**config.mk**
```make
export PLATFORM = ihp-sg13g2
export DESIGN_NAME = score_display_mux
export DESIGN_NICKNAME = d
export VERILOG_FILES = /design/src/rtl/score_display_mux.sv
export SDC_FILE = /design/constraint.sdc
export NUM_CORES = 1
export LEC_CHECK = 0
export ABC_AREA = 1
export BUFFER_PORTS_ARGS = -buffer_cell sg13g2_buf_2
export CORE_MARGIN = 18
export CORE_UTILIZATION = 40
export CTS_CLUSTER_DIAMETER = 80
export CTS_CLUSTER_SIZE = 6
export DETAILED_ROUTE_END_ITERATION = 8
export GPL_ROUTABILITY_DRIVEN = 1
export SETUP_SLACK_MARGIN = 0.4
export SYNTH_ARGS = -nofsm -noshare
export SYNTH_HDL_FRONTEND = slang
export SYNTH_SLANG_ARGS = --single-unit
export TNS_END_PERCENT = 5
```
**constraint.sdc**
```tcl
create_clock -name segclk -period 2.1 [get_ports segclk]
set_clock_uncertainty 0.05 [all_clocks]
set_input_delay 0.315 -clock segclk [delete_from_list [all_inputs] [get_ports segclk]]
set_output_delay 0.315 -clock segclk [all_outputs]
set_load 0.02 [all_outputs]
```
**src/rtl/score_display_mux.sv**
```systemverilog
// score_display_mux
//   Multiplexed driver for an active-low, common-anode bank of 7-segment digits.
//   The left half of the bank shows player 1's score in decimal and the right
//   half shows player 2's. Once either score reaches WIN_SCORE, the bank
//   latches a winner and shows a blinking winner letter (A or b) on every
//   digit until clr.
//
// Ports
//   segclk  in   display clock; all state changes on its rising edge
//   clr     in   synchronous active-high reset
//   p1, p2  in   [SCORE_W-1:0] unsigned player scores
//   seg     out  [6:0] segments, active-low, bit order {g,f,e,d,c,b,a}
//   an      out  [NUM_DIGITS-1:0] anode enables, active-low one-hot, MSB = leftmost
//   winner  out  [1:0] 00 none, 01 player 1, 10 player 2 (sticky)
module score_display_mux #(
  parameter int NUM_DIGITS   = 4,
  parameter int SCORE_W      = 7,
  parameter int WIN_SCORE    = 5,
  parameter int REFRESH_DIV  = 1,
  parameter int BLINK_FRAMES = 64,
  parameter int LEAD_BLANK   = 0
) (
  input  logic                  segclk,
  input  logic                  clr,
  input  logic [SCORE_W-1:0]    p1,
  input  logic [SCORE_W-1:0]    p2,
  output logic [6:0]            seg,
  output logic [NUM_DIGITS-1:0] an,
  output logic [1:0]            winner
);

  localparam int H  = NUM_DIGITS / 2;
  localparam int IW = (NUM_DIGITS > 2) ? $clog2(NUM_DIGITS) : 1;
  localparam int PW = (REFRESH_DIV > 1) ? $clog2(REFRESH_DIV) : 1;
  localparam int FW = (BLINK_FRAMES > 1) ? $clog2(BLINK_FRAMES) : 1;

  localparam logic [6:0] G_BLANK = 7'b1111111;
  localparam logic [6:0] G_A     = 7'b0001000;
  localparam logic [6:0] G_B     = 7'b0000011;

  function automatic int unsigned pow10(input int e);
    int unsigned r;
    r = 1;
    for (int k = 0; k < e; k++) r = r * 10;
    return r;
  endfunction

  localparam int unsigned MAXV = pow10(H) - 1;

  function automatic logic [6:0] glyph(input logic [3:0] d);
    case (d)
      4'd0:    glyph = 7'b1000000;
      4'd1:    glyph = 7'b1111001;
      4'd2:    glyph = 7'b0100100;
      4'd3:    glyph = 7'b0110000;
      4'd4:    glyph = 7'b0011001;
      4'd5:    glyph = 7'b0010010;
      4'd6:    glyph = 7'b0000010;
      4'd7:    glyph = 7'b1111000;
      4'd8:    glyph = 7'b0000000;
      4'd9:    glyph = 7'b0010000;
      default: glyph = G_BLANK;
    endcase
  endfunction

  logic [PW-1:0]         r_pre;
  logic [IW-1:0]         r_idx;
  logic [SCORE_W-1:0]    r_s1, r_s2;
  logic [1:0]            r_win;
  logic [FW-1:0]         r_frm;
  logic                  r_phase;
  logic [6:0]            r_seg;
  logic [NUM_DIGITS-1:0] r_an;

  logic                  w_tick, w_last, w_half2, w_win_set, w_lead;
  logic [SCORE_W-1:0]    w_s1, w_s2, w_raw;
  int unsigned           w_val;
  int                    w_exp;
  logic [3:0]            w_dig;
  logic [6:0]            w_glyph;
  logic [NUM_DIGITS-1:0] w_an;

  assign w_tick    = (r_pre == PW'(REFRESH_DIV - 1));
  assign w_last    = (r_idx == IW'(NUM_DIGITS - 1));
  assign w_win_set = (r_win == 2'b00) &&
                     ((32'(p1) >= 32'(WIN_SCORE)) || (32'(p2) >= 32'(WIN_SCORE)));

  // Digit 0 is drawn on the same tick that takes the snapshot, so it must
  // see the live inputs rather than the not-yet-updated snapshot registers.
  assign w_s1    = (r_idx == '0) ? p1 : r_s1;
  assign w_s2    = (r_idx == '0) ? p2 : r_s2;
  assign w_half2 = (int'(r_idx) >= H);
  assign w_raw   = w_half2 ? w_s2 : w_s1;
  assign w_val   = (32'(w_raw) > MAXV) ? MAXV : 32'(w_raw);
  // Decimal weight exponent of the current digit within its half (MSD first).
  assign w_exp   = H - 1 - (w_half2 ? int'(r_idx) - H : int'(r_idx));

  // Only the selected decimal weight is extracted; divisors are constants
  // per loop iteration. A digit is a leading zero exactly when the whole
  // value is below its decimal weight (never for the units digit).
  always_comb begin
    w_dig  = 4'd0;
    w_lead = 1'b0;
    for (int k = 0; k < H; k++) begin
      if (k == w_exp) begin
        w_dig  = 4'((w_val / pow10(k)) % 10);
        w_lead = (LEAD_BLANK != 0) && (k != 0) && (w_val < pow10(k));
      end
    end
  end

  always_comb begin
    w_glyph = G_BLANK;
    if (r_win != 2'b00) begin
      if (r_phase) w_glyph = (r_win == 2'b01) ? G_A : G_B;
    end else if (!w_lead) begin
      w_glyph = glyph(w_dig);
    end
  end

  assign w_an = ~(NUM_DIGITS'(1) << (NUM_DIGITS - 1 - int'(r_idx)));

  always_ff @(posedge segclk) begin
    if (clr) begin
      r_pre   <= '0;
      r_idx   <= '0;
      r_s1    <= '0;
      r_s2    <= '0;
      r_win   <= 2'b00;
      r_frm   <= '0;
      r_phase <= 1'b1;
      r_seg   <= G_BLANK;
      r_an    <= '1;
    end else begin
      r_pre <= w_tick ? '0 : r_pre + 1'b1;

      // p1 is tested first so a simultaneous win goes to player 1.
      if (r_win == 2'b00) begin
        if (32'(p1) >= 32'(WIN_SCORE))      r_win <= 2'b01;
        else if (32'(p2) >= 32'(WIN_SCORE)) r_win <= 2'b10;
      end

      // Blink timing only runs once a winner is latched; a frame ends on
      // the tick that wraps the digit index back to 0.
      if (w_win_set) begin
        r_phase <= 1'b1;
        r_frm   <= '0;
      end else if ((r_win != 2'b00) && w_tick && w_last) begin
        if (r_frm == FW'(BLINK_FRAMES - 1)) begin
          r_frm   <= '0;
          r_phase <= ~r_phase;
        end else begin
          r_frm <= r_frm + 1'b1;
        end
      end

      if (w_tick) begin
        if (r_idx == '0) begin
          r_s1 <= p1;
          r_s2 <= p2;
        end
        r_an  <= w_an;
        r_seg <= w_glyph;
        r_idx <= w_last ? '0 : r_idx + 1'b1;
      end
    end
  end

  assign seg    = r_seg;
  assign an     = r_an;
  assign winner = r_win;

endmodule

```
**ihp-sg13g2_excerpts/config.mk**
```make
# From ihp-sg13g2/config.mk (excerpt)
# A value set with ?= is a default, which the design's own settings replace.
export DONT_USE_CELLS += \
sg13g2_lgcp_1 \
sg13g2_sighold \
sg13g2_slgcp_1 \
sg13g2_dfrbp_2
export IO_PLACER_V ?= Metal2
export IO_PLACER_H ?= Metal3
export CORE_MARGIN ?= 17.5
export PLACE_DENSITY ?= 0.65
export MIN_ROUTING_LAYER    ?= Metal2
export MAX_ROUTING_LAYER    ?= Metal5
```
**ihp-sg13g2_excerpts/tech.lef**
```lef
# From ihp-sg13g2/lef/sg13g2_tech.lef (excerpt)
LAYER Metal2
  TYPE ROUTING ;
  DIRECTION VERTICAL ;
  PITCH 0.48 ;
  WIDTH 0.20 ;
END Metal2
LAYER Metal3
  TYPE ROUTING ;
  DIRECTION HORIZONTAL ;
  PITCH 0.42 ;
  WIDTH 0.20 ;
END Metal3
LAYER Metal4
  TYPE ROUTING ;
  DIRECTION VERTICAL ;
  PITCH 0.48 ;
  WIDTH 0.20 ;
END Metal4
LAYER Metal5
  TYPE ROUTING ;
  DIRECTION HORIZONTAL ;
  PITCH 0.42 ;
  WIDTH 0.20 ;
END Metal5
# From ihp-sg13g2/lef/sg13g2_stdcell.lef (excerpt)
SITE CoreSite
  CLASS CORE ;
  SIZE 0.48 BY 3.78 ;
END CoreSite
```
**ihp-sg13g2_excerpts/setRC.tcl**
```tcl
# From ihp-sg13g2/setRC.tcl (excerpt)
# kohm/um and pF/um, for estimates until the routed wires are extracted.
set_layer_rc -layer Metal2 -resistance 2.53519E-03 -capacitance 1.69121E-04
set_layer_rc -layer Metal3 -resistance 1.54329E-03 -capacitance 1.82832E-04
set_layer_rc -layer Metal4 -resistance 6.31424E-04 -capacitance 1.66454E-04
set_layer_rc -layer Metal5 -resistance 6.84051E-04 -capacitance 8.57431E-05
set_wire_rc -signal -resistance 2.07259E-03 -capacitance 1.73072E-04
set_wire_rc -clock -resistance 2.48603E-03 -capacitance 1.44812E-04
```
**ihp-sg13g2_excerpts/cells.lib**
```liberty
/* Excerpt of the cell library that the flow read, with its values unchanged. Cells: for some kinds
   of gate, the type with the most total area after synthesis of the first run. It also covers part
   of the worst setup path after layout of the first run. Delay tables are given for some arcs of
   that path, cut to the rows and columns near its slews and loads. Further tables are examples,
   with their first few index points only. Other cells, attributes and tables are omitted. */
/* ihp-sg13g2/lib/sg13g2_stdcell_typ_1p20V_25C.lib */
library (sg13g2_stdcell_typ_1p20V_25C) {
  delay_model : table_lookup;
  capacitive_load_unit (1,pf);
  leakage_power_unit : "1pW";
  time_unit : "1ns";
  voltage_unit : "1V";
  nom_temperature : 25;
  nom_voltage : 1.2;
  operating_conditions (sg13g2_stdcell_typ_1p20V_25C) {
    process : 1;
    temperature : 25;
    voltage : 1.2;
  }
  power_lut_template (POWER_7x7ds1) {
    variable_1 : input_transition_time;
    variable_2 : total_output_net_capacitance;
  }
  lu_table_template (TIMING_DELAY_7x7ds1) {
    variable_1 : input_net_transition;
    variable_2 : total_output_net_capacitance;
  }
  power_lut_template (passive_POWER_7x1ds1) {
    variable_1 : input_transition_time;
  }
  cell (sg13g2_a21oi_1) {
    area : 9.072;
    cell_leakage_power : 114.477;
    pin (Y) {
      direction : "output";
      function : "!((A1*A2)+B1)";
      max_capacitance : 0.3;
    }
    pin (A1) {
      direction : "input";
      capacitance : 0.00301392;
    }
    pin (A2) {
      direction : "input";
      capacitance : 0.00304949;
    }
    pin (B1) {
      direction : "input";
      capacitance : 0.00287829;
    }
  }
  cell (sg13g2_buf_1) {
    area : 7.2576;
    pin (X) {
      direction : "output";
      function : "A";
      max_capacitance : 0.3;
      timing () {
        related_pin : "A";
        timing_sense : positive_unate;
        timing_type : combinational;
        cell_fall (TIMING_DELAY_7x7ds1) {
          index_1 ("0.0186, 0.0966");
          index_2 ("0.001, 0.0234");
          values ( \
            "0.0526983, 0.107891", \
            "0.0854813, 0.142136" \
          );
        }
      }
    }
    pin (A) {
      direction : "input";
      capacitance : 0.00226339;
    }
  }
  cell (sg13g2_buf_8) {
    area : 23.5872;
    pin (X) {
      direction : "output";
      function : "A";
      max_capacitance : 2.4;
      timing () {
        related_pin : "A";
        timing_sense : positive_unate;
        timing_type : combinational;
        cell_fall (TIMING_DELAY_7x7ds1) {
          index_1 ("0.0186, 0.0966, 0.174");
          index_2 ("0.001, 0.1872");
          values ( \
            "0.0630408, 0.128584", \
            "0.100198, 0.166951", \
            "0.124937, 0.193854" \
          );
        }
      }
    }
    pin (A) {
      direction : "input";
      capacitance : 0.00856578;
    }
  }
  cell (sg13g2_dfrbpq_1) {
    area : 48.9888;
    cell_leakage_power : 510.516;
    pin (Q) {
      direction : "output";
      function : "IQ";
      max_capacitance : 0.3;
    }
    pin (CLK) {
      direction : "input";
      capacitance : 0.00276968;
      internal_power () {
        rise_power (passive_POWER_7x1ds1) {
          index_1 ("0.0186, 0.0966, 0.174");
          values ( \
            "0.0110468, 0.0106605, 0.0106869" \
          );
        }
      }
    }
    pin (D) {
      direction : "input";
      capacitance : 0.00141962;
    }
    pin (RESET_B) {
      direction : "input";
      capacitance : 0.00508666;
    }
    ff (IQ,IQN) {
      clear : "RESET_B'";
      clocked_on : "CLK";
      next_state : "D";
    }
  }
  cell (sg13g2_dfrbpq_2) {
    area : 50.8032;
    pin (Q) {
      direction : "output";
      function : "IQ";
      max_capacitance : 0.6;
      timing () {
        related_pin : "CLK";
        timing_sense : non_unate;
        timing_type : rising_edge;
        cell_fall (TIMING_DELAY_7x7ds1) {
          index_1 ("0.0186, 0.0966");
          index_2 ("0.001, 0.0468, 0.078");
          values ( \
            "0.166796, 0.229169, 0.264228", \
            "0.204373, 0.266674, 0.301771" \
          );
        }
      }
    }
    pin (CLK) {
      direction : "input";
      capacitance : 0.00277906;
    }
    pin (D) {
      direction : "input";
      capacitance : 0.00142328;
    }
    pin (RESET_B) {
      direction : "input";
      capacitance : 0.00513072;
    }
    ff (IQ,IQN) {
      clear : "RESET_B'";
      clocked_on : "CLK";
      next_state : "D";
    }
  }
  cell (sg13g2_inv_1) {
    area : 5.4432;
    cell_leakage_power : 63.0032;
    pin (Y) {
      direction : "output";
      function : "!(A)";
      max_capacitance : 0.3;
    }
    pin (A) {
      direction : "input";
      capacitance : 0.00286745;
    }
  }
  cell (sg13g2_nand2_1) {
    area : 7.2576;
    cell_leakage_power : 81.2456;
    pin (Y) {
      direction : "output";
      function : "!(A*B)";
      max_capacitance : 0.3;
      timing () {
        related_pin : "A";
        timing_sense : negative_unate;
        timing_type : combinational;
        cell_fall (TIMING_DELAY_7x7ds1) {
          index_1 ("0.0186, 0.0966, 0.174");
          index_2 ("0.001, 0.0234");
          values ( \
            "0.0301493, 0.124142", \
            "0.0529312, 0.165599", \
            "0.0657727, 0.201198" \
          );
        }
      }
      internal_power () {
        related_pin : "B";
        rise_power (POWER_7x7ds1) {
          index_1 ("0.0186, 0.0966");
          index_2 ("0.001, 0.0234");
          values ( \
            "0.00191815, 0.00206323", \
            "0.00176814, 0.00192937" \
          );
        }
      }
    }
    pin (A) {
      direction : "input";
      capacitance : 0.00288593;
    }
    pin (B) {
      direction : "input";
      capacitance : 0.00297812;
    }
  }
  cell (sg13g2_nand2_2) {
    area : 10.8864;
    pin (Y) {
      direction : "output";
      function : "!(A*B)";
      max_capacitance : 0.6;
      timing () {
        related_pin : "A";
        timing_sense : negative_unate;
        timing_type : combinational;
        cell_rise (TIMING_DELAY_7x7ds1) {
          index_1 ("0.0186, 0.0966");
          index_2 ("0.001, 0.0468");
          values ( \
            "0.0204448, 0.0866931", \
            "0.0389719, 0.129352" \
          );
        }
      }
    }
    pin (A) {
      direction : "input";
      capacitance : 0.00559162;
    }
    pin (B) {
      direction : "input";
      capacitance : 0.00571313;
    }
  }
  cell (sg13g2_nand3_1) {
    area : 9.072;
    pin (Y) {
      direction : "output";
      function : "!(A*B*C)";
      max_capacitance : 0.3;
      timing () {
        related_pin : "C";
        timing_sense : negative_unate;
        timing_type : combinational;
        cell_fall (TIMING_DELAY_7x7ds1) {
          index_1 ("0.0186, 0.0966, 0.174");
          index_2 ("0.001, 0.0234");
          values ( \
            "0.0571511, 0.192513", \
            "0.0828929, 0.223763", \
            "0.099889, 0.250183" \
          );
        }
      }
    }
    pin (A) {
      direction : "input";
      capacitance : 0.00287977;
    }
    pin (B) {
      direction : "input";
      capacitance : 0.00300949;
    }
    pin (C) {
      direction : "input";
      capacitance : 0.00297917;
    }
  }
  cell (sg13g2_nor2b_2) {
    area : 12.7008;
    pin (Y) {
      direction : "output";
      function : "!(A+!B_N)";
      max_capacitance : 0.6;
      timing () {
        related_pin : "A";
        timing_sense : negative_unate;
        timing_type : combinational;
        cell_rise (TIMING_DELAY_7x7ds1) {
          index_1 ("0.0186, 0.0966");
          index_2 ("0.001, 0.0468");
          values ( \
            "0.0307219, 0.166918", \
            "0.0513053, 0.202243" \
          );
        }
      }
    }
    pin (A) {
      direction : "input";
      capacitance : 0.00567165;
    }
    pin (B_N) {
      direction : "input";
      capacitance : 0.00268047;
    }
  }
  cell (sg13g2_o21ai_1) {
    area : 9.072;
    cell_leakage_power : 126.64;
    pin (Y) {
      direction : "output";
      function : "!((A1+A2)*B1)";
      max_capacitance : 0.3;
    }
    pin (A1) {
      direction : "input";
      capacitance : 0.00337155;
    }
    pin (A2) {
      direction : "input";
      capacitance : 0.0033406;
    }
    pin (B1) {
      direction : "input";
      capacitance : 0.00320963;
    }
  }
}
```
# == The excerpt's cells in the synthesized netlist of the first run ==
# synth_cells_by_type
lib_cell,n,area_um2
dfrbpq_1,37,1812.6
nand2_1,56,406.4
a21oi_1,33,299.4
o21ai_1,27,244.9
inv_1,42,228.6
nand3_1,21,190.5
nand2_2,9,98.0
buf_1,7,50.8
buf_8,2,47.2
nor2b_2,2,25.4
other types (14),53,489.9
total,289,3893.7

# == Cell delays on the worst setup path of the routed design of the first run ==
# With extracted wires. A load is pins plus wire; the timer also models wire resistance, so a delay can differ from the table's value at that load.
# layout_launch
path_kind,flip-flop to flip-flop
launch_clk_at_ns,0.2191
# layout_arcs
lib_cell,pins,edge_in_out,input_wire_delay_ns,input_transition_ns,fanout,output_load_pF,arc_delay_ns,t_out_ns
dfrbpq_2,CLK->Q,rise->fall,0.0000,0.0415,5,0.0311,0.2184,0.4375
buf_8,A->X,fall->fall,0.0005,0.0601,5,0.0265,0.0917,0.5298
nand2_1,B->Y,fall->rise,0.0004,0.0263,1,0.0066,0.0453,0.5754
nand2_2,B->Y,rise->fall,0.0001,0.0398,1,0.0062,0.0518,0.6273
nor2b_2,A->Y,fall->rise,0.0000,0.0343,4,0.0164,0.0815,0.7088
nand3_1,C->Y,rise->fall,0.0002,0.0839,1,0.0067,0.1146,0.8235
buf_4,A->X,fall->fall,0.0001,0.0848,5,0.0205,0.1078,0.9314
buf_1,A->X,fall->fall,0.0002,0.0316,1,0.0027,0.0624,0.9941
buf_1,A->X,fall->fall,0.0000,0.0194,1,0.0031,0.0583,1.0524
buf_1,A->X,fall->fall,0.0000,0.0200,1,0.0033,0.0590,1.1115
buf_1,A->X,fall->fall,0.0000,0.0206,1,0.0049,0.0632,1.1747
buf_1,A->X,fall->fall,0.0000,0.0249,1,0.0057,0.0669,1.2416
(+3 left out),-,-,-,-,-,-,-,-
buf_2,A->X,fall->fall,0.0001,0.0250,1,0.0066,0.0715,1.5142
buf_2,A->X,fall->fall,0.0001,0.0235,1,0.0059,0.0699,1.5842
buf_1,A->X,fall->fall,0.0001,0.0225,1,0.0032,0.0599,1.6442
nand3_1,A->Y,fall->rise,0.0000,0.0205,2,0.0103,0.0528,1.6970
nand2_2,A->Y,rise->fall,0.0001,0.0748,3,0.0162,0.0811,1.7781
nand2_2,A->Y,fall->rise,0.0002,0.0662,2,0.0073,0.0428,1.8211
nand3_1,B->Y,rise->fall,0.0001,0.0333,2,0.0088,0.1060,1.9271
nand2_1,B->Y,fall->rise,0.0001,0.0976,1,0.0040,0.0633,1.9905
nand2_1,A->Y,rise->fall,0.0000,0.0445,1,0.0036,0.0491,2.0396
nand2_1,A->Y,fall->rise,0.0000,0.0365,1,0.0044,0.0381,2.0778
nand2_1,A->Y,rise->fall,0.0000,0.0466,1,0.0054,0.0582,2.1361
nand2_1,A->Y,fall->rise,0.0001,0.0465,1,0.0028,0.0359,2.1720
# layout_path_end
arrival_ns,2.1721
t_required_ns,2.1528
path_slack_ns,-0.0193

==> results of run 1 <==
-- flip-flops by register name, summed over array words and instances (netlist names), 2 cells and up --
name / cells
r_idx: 2
r_s1: 7
r_frm: 6
an: 4
winner: 2
r_s2: 7
seg: 7
-- routing by layer --
metal,vias to the layer above,share of wire,track usage
Metal1,1168,-,-
Metal2,909,0.59,0.165
Metal4,4,0.035,0
Metal5,-,0.0064,0
Metal3,49,0.37,0.0828
-- where the power goes --
| part | total [uW] | internal, uW | switching (uW) |
|---|---|---|---|
| Combinational | 464 | 187 | 276 |
| Sequential | 1010 | 991 | 16.0 |
| Clock | 320 | 161 | 159 |
| Total | 1790 | 1340 | 451 |
-- critical path: cells and delay by family (launching register included) --
kind	cells	cell delay (ns)
and+or+nand+nor	13	0.82
DFF	1	0.22
buffers and inverters	13	0.90
-- final cells by class --
type / count / area, um2 / share of cell area
Tie cell: 38 / 276 / 0.0556
Clock buffer: 9 / 131 / 0.0263
Timing Repair Buffer: 84 / 689 / 0.139
Inverter: 43 / 241 / 0.0486
Multi-Input combinational cell: 198 / 1790 / 0.361
Sequential cell: 37 / 1820 / 0.366
Clock inverter: 3 / 16.3 / 0.00329
-- cells in the final DEF, fill, tap and decap left out, types with 21 or more instances in the layout --
cell      instances
dfrbpq_1         35
inv_1            44
nand2_1          42
a21oi_1          33
buf_2            31
buf_1            51
nand3_1          21
tiehi            37
o21ai_1          27
nand2_2          23
-- through the flow --
stage	hold slack (ns)	cell area [um2]	setup slack (ns)	std cells	power (uW)
2_1_floorplan	0.217	4170	0.196	325	1310
3_3_place_gp	0.238	4560	-0.0783	376	1420
3_5_place_dp	0.240	4560	-0.115	376	1420
4_1_cts	0.211	4900	0.0731	408	1790
5_1_grt	0.204	4960	-0.205	412	1900
6_report	0.226	4960	-0.0193	412	1790
-- worst paths after layout --
path,to,slack (ns),cells past startpoint
setup / recovery,seg[3],-0.02,26
hold / removal,r_s1[0],0.23,3
setup reg to reg,seg[3],-0.02,26
hold reg to reg,an[1],0.24,2
-- logic make-up after synthesis --
family	after synthesis	synth area share
simple gates	131	0.279
compound gates	66	0.161
buf+inv	52	0.0867
flops	37	0.466
other cells	2	0.00373
xor+xnor	1	0.00373
-- repair_timing --
action,CTS,global route
hold endpoints to repair,0,0
pin swaps,10,15
setup endpoints to repair,7,8
resized for setup,9,11
setup buffers,20,4
==> results by group, run 1 <==
Outcome
  – Status: finished with violations
  – Failing checks: negative setup slack

Finish
  – Synth-to-layout area growth: 27.4%
  – Post-Route Utilization: 0.533
  – Fraction of layout cells with a size suffix above 1: 0.192
  – Fill cell count: 574
  – Ant diodes: 0
  – NumNets Final: 427

Routing
  – Metal2 wire length: 4200 um
  – First-pass DRT Iterations: 4
  – Initial DRC count: 117
  – Remaining DRCs: 0
  – Metal3 wire len: 2660 um
  – Total number of vias: 2130
  – Vias per inst: 5.17
  – Drt wl/cell: 17.4 um
  – DR WL Metal4: 253 um
  – Number of nets with antenna violations after routing: 0
  – Detailed Route WL: 7160 um

Critical path
  – Slowest-stage cell, CP: dfrbpq_2
  – Crit path from: r_idx[1]
  – Worst Setup Path Type: flop to flop
  – Arrival time at the worst endpoint: 2.17 ns
  – Required time of the worst setup path: 2.15 ns
  – Most common cell type on the critical path: buf_1
  – Startpoint type of the worst setup path: flop
  – Reg2Reg Launch Point: r_idx[1]
  – CP max stage delay: 0.22 ns
  – Max FO, Critical Path: 5
  – Nature of the critical path endpoint: flop

Flow run
  – Max-Cap Viols: 0

Min path
  – Hold Crit Start: p1[0]
  – Min-Delay Path Class: primary input to flop

CTS
  – Clock Pin Slew Worst Setup and Hold Paths: 0.04 ns
  – H-tree levels: 3
  – Root Driver: buf_4
  – # clock sinks: 37
  – Max Buffers Root-to-Sink: 2
  – CTS buffer count: 9
  – CTS tree: done
  – Skew-Pair Late Insertion Delay: 0.22 ns
  – Number of hold buffers added after cts: 0

Placement
  – Routability cong.: 0.460
  – Dpl hpwl: 5520 um
  – Port Buffer Count: 28

Yosys
  – Area contributors post-synth: dfrbpq_1, nand2_1, a21oi_1, o21ai_1, inv_1
  – Synth cell types: 24
  – Avg Cell Area, Syn: 13.5 um2
  – Cell taking the most area after synthesis: dfrbpq_1
  – Yosys warning count: 1
  – Post-synth design cell area: 3890 um2
  – Syn Inst Count: 289
  – Sequential share of the synthesized area: 0.466
  – Yosys reg bits: 37
  – Post-synth top flop: dfrbpq_1
  – Synth cell count leaders: nand2_1, inv_1, dfrbpq_1
  – Count leader, synth: nand2_1
  – Share of the synthesized area in the top cell type: 0.466

Die
  – Die area: 18100 um2
  – Die outline width: 135 um
  – # rows: 25
  – Top-Level Pins: 29
  – Core Region: 9300 um2
  – Starting Density: 0.419
  – Tap Count: 0
  – Die height: 135 um

STA
  – Max-fanout violation count: 0
  – Fin crit period: 2.12 ns
  – Final period util: 1.01
  – Max transition margin: 0.875
  – Setup TNS: -0.0193 ns
  – Actual slew at the worst max-slew pin: 0.313 ns
  – Setup ws final: -0.0193 ns
  – Final hold violations: 0
  – Fmax: 472 MHz
  – RSZ-0062 raised after global routing: true
  – Slew Limit Fails: 0
  – # setup viols final: 1

Pwr
  – Power per cell area: 361 nW/um2
  – P_leak: 0.288 uW
  – VDD IR max: 5.42 mV

Global routing
  – First-pass GRT wire length: 12000 um
  – Grt ovf: 0
  – Largest net degree at the start of global routing: 9
  – Total track usage: 0.0594
  – Vias in the first global route: 2169
  – Initial antenna violation count: 0
No activity file was read; power rests on OpenSTA's default activity.
==> run 2, diff against run 1 <==
--- a/config.mk
+++ b/config.mk
@@ -8,11 +8,12 @@
 export ABC_AREA = 1
 export BUFFER_PORTS_ARGS = -buffer_cell sg13g2_buf_2
 export CORE_MARGIN = 18
-export CORE_UTILIZATION = 40
+export CORE_UTILIZATION = 52
 export CTS_CLUSTER_DIAMETER = 80
 export CTS_CLUSTER_SIZE = 6
 export DETAILED_ROUTE_END_ITERATION = 8
 export GPL_ROUTABILITY_DRIVEN = 1
+export PLACE_DENSITY = 0.77
 export SETUP_SLACK_MARGIN = 0.4
 export SYNTH_ARGS = -nofsm -noshare
 export SYNTH_HDL_FRONTEND = slang
==> results by group, run 2 (synthesis results as in run 1) <==
Critical path
  – Nature of the critical path endpoint: flop (unchanged)
  – Most common cell type on the critical path: nand2_2 (was buf_1)
  – Worst Setup Path Type: flop to flop (unchanged)
  – Max FO, Critical Path: 4 (was 5)
  – CP max stage delay: 0.23 ns (was 0.22 ns)
  – Worst Path Buf+Inv: 3 (was 13)
  – Required time of the worst setup path: 2.15 ns (about the same)
  – Startpoint type of the worst setup path: flop (unchanged)
  – Arrival time at the worst endpoint: 2.33 ns (was 2.17 ns)
  – Slowest-stage cell, CP: dfrbpq_2 (unchanged)
  – CP top delay family: simple AND/OR/NAND/NOR gates (was buffers and inverters)

Global routing
  – First-pass GRT wire length: 12300 um (was 12000 um)
  – Initial antenna violation count: 0 (unchanged)
  – Grt ovf: 0 (unchanged)
  – Vias in the first global route: 2159 (was 2169)
  – Largest net degree at the start of global routing: 9 (unchanged)
  – Total track usage: 0.0710 (was 0.0594)

Placement
  – Dpl hpwl: 5590 um (was 5520 um)
  – Dpl ws: -0.129 ns (was -0.115 ns)
  – Port Buffer Count: 28 (unchanged)
  – Routability cong.: 0.466 (was 0.460)

Flow run
  – Max-Cap Viols: 0 (unchanged)

Outcome
  – Status: finished with violations (unchanged)
  – Failing checks: negative setup slack (unchanged)

Pwr
  – Share of power burned in registers: 0.550 (was 0.562)
  – VDD IR max: 5.28 mV (was 5.42 mV)
  – Switch share: 0.259 (was 0.252)
  – Clock power frac: 0.172 (was 0.179)
  – Switching power: 474 uW (was 451 uW)
  – P_leak: 0.155 uW (was 0.288 uW)
  – Logic pwr share: 0.278 (was 0.259)
  – Internal Power: 1360 uW (was 1340 uW)
  – Power per cell area: 361 nW/um2 (about the same)

Finish
  – Fill cell count: 360 (was 574)
  – Synth-to-layout area growth: 30.7% (was 27.4%)
  – Ant diodes: 0 (unchanged)
  – Multi-input gate area: 1780 um2 (was 1790 um2)
  – Commonest cells after routing, fill and taps aside: buf_1, inv_1, nand2_1 (unchanged)
  – Register area: 1820 um2 (unchanged)
  – NumNets Final: 444 (was 427)
  – Fraction of layout cells with a size suffix above 1: 0.193 (was 0.192)
  – Post-Route Utilization: 0.712 (was 0.533)
  – Commonest non-fill, non-tap cell in the layout: buf_1 (unchanged)

STA
  – Final hold violations: 0 (unchanged)
  – Actual slew at the worst max-slew pin: 0.333 ns (was 0.313 ns)
  – Final period util: 1.08 (was 1.01)
  – Fin crit period: 2.28 ns (was 2.12 ns)
  – Slew Limit Fails: 0 (unchanged)
  – # setup viols final: 7 (was 1)
  – Fmax: 439 MHz (was 472 MHz)
  – Setup ws final: -0.178 ns (was -0.0193 ns)
  – RSZ-0062 raised after global routing: true (unchanged)
  – Fin Hold WS: 0.219 ns (was 0.226 ns)
  – Max transition margin: 0.867 (was 0.875)
  – Max-fanout violation count: 0 (unchanged)

Routing
  – Metal3 wire len: 2850 um (was 2660 um)
  – DR WL Metal4: 620 um (was 253 um)
  – Total number of vias: 2275 (was 2130)
  – Detailed Route WL: 7830 um (was 7160 um)
  – Drt wl/cell: 18.2 um (was 17.4 um)
  – Remaining DRCs: 0 (unchanged)
  – Vias per inst: 5.30 (was 5.17)
  – Metal2 wire length: 4320 um (was 4200 um)
  – First-pass DRT Iterations: 4 (unchanged)
  – Initial DRC count: 209 (was 117)
  – Number of nets with antenna violations after routing: 0 (unchanged)

CTS
  – # clock sinks: 37 (unchanged)
  – Max Buffers Root-to-Sink: 2 (unchanged)
  – H-tree levels: 3 (unchanged)
  – Skew-Pair Late Insertion Delay: 0.22 ns (about the same)
  – CTS tree: done (unchanged)
  – Clock Pin Slew Worst Setup and Hold Paths: 0.04 ns (about the same)
  – CTS buffer count: 9 (unchanged)
  – Root Driver: buf_4 (unchanged)
  – Number of hold buffers added after cts: 0 (unchanged)

Die
  – Top-Level Pins: 29 (unchanged)
  – Starting Density: 0.545 (was 0.419)
  – Die area: 15000 um2 (was 18100 um2)
  – Tap Count: 0 (unchanged)
  – # rows: 22 (was 25)
  – Die outline width: 123 um (was 135 um)
  – Core Region: 7150 um2 (was 9300 um2)
  – Die height: 123 um (was 135 um)

Min path
  – Min-Delay Path Class: primary input to flop (unchanged)
## run 2: changes by cell type in the layout (fill, tap and decap cells not counted), sizes merged
cell / before / now
buf: 93 / 110
## run 2: worst paths after layout
kind            start      end  slack [ns]  cells after the start
max          r_idx[0]   seg[1]       -0.18                     25
min reg2reg   r_s2[1]  r_s2[1]        0.25                      2
min             p1[0]  r_s1[0]        0.22                      3
max reg2reg  r_idx[0]   seg[1]       -0.18                     25
## run 2: layer usage
layer   share of wire  global-route usage  vias to the layer above
Metal5         0.0041                   0                        -
Metal2           0.55               0.197                      968
Metal1              -                   -                     1202
Metal3           0.36              0.0955                      101
Metal4          0.079             0.00522                        4
## run 2: worst min-delay path, delay by kind of cell
| family | cells | cell delay [ns] |
|---|---|---|
| buffers and inverters | 2 | 0.09 |
| AOI/OAI and AO/OA | 1 | 0.05 |
## run 2: area by class of cell
| class | count | area share |
|---|---|---|
| Inverter | 43 | 0.0474 |
| Tie cell | 38 | 0.0542 |
| Multi-Input combinational cell | 198 | 0.351 |
| Sequential cell | 37 | 0.357 |
| Clock buffer | 9 | 0.0257 |
| Clock inverter | 3 | 0.00321 |
| Timing Repair Buffer | 101 | 0.162 |
## run 2: what timing repair did
item | in CTS | in global routing
gates resized for setup | 14 | 10
pin swaps | 14 | 11
setup endpoints to repair | 7 | 9
setup buffers | 30 | 6
## run 2: power groups by stage
stage                     Clock, uW  Sequential [uW]  Combinational (uW)
after floorplan                   0             1020                 283
after global placement            0             1020                 405
final                           316             1010                 510
after CTS                       327             1010                 473
after detailed placement          0             1020                 419
after global routing            352             1010                 566
## run 2: through the flow
stage               setup TNS (ns)  total power, uW  std cells  cell area [um2]
detailed placement          -0.467             1440        381             4600
finish                      -0.780             1830        429             5090
CTS                              0             1810        423             5020
global placement           -0.0727             1420        381             4600
floorplan                        0             1310        325             4170
global route                 -1.85             1930        429             5090
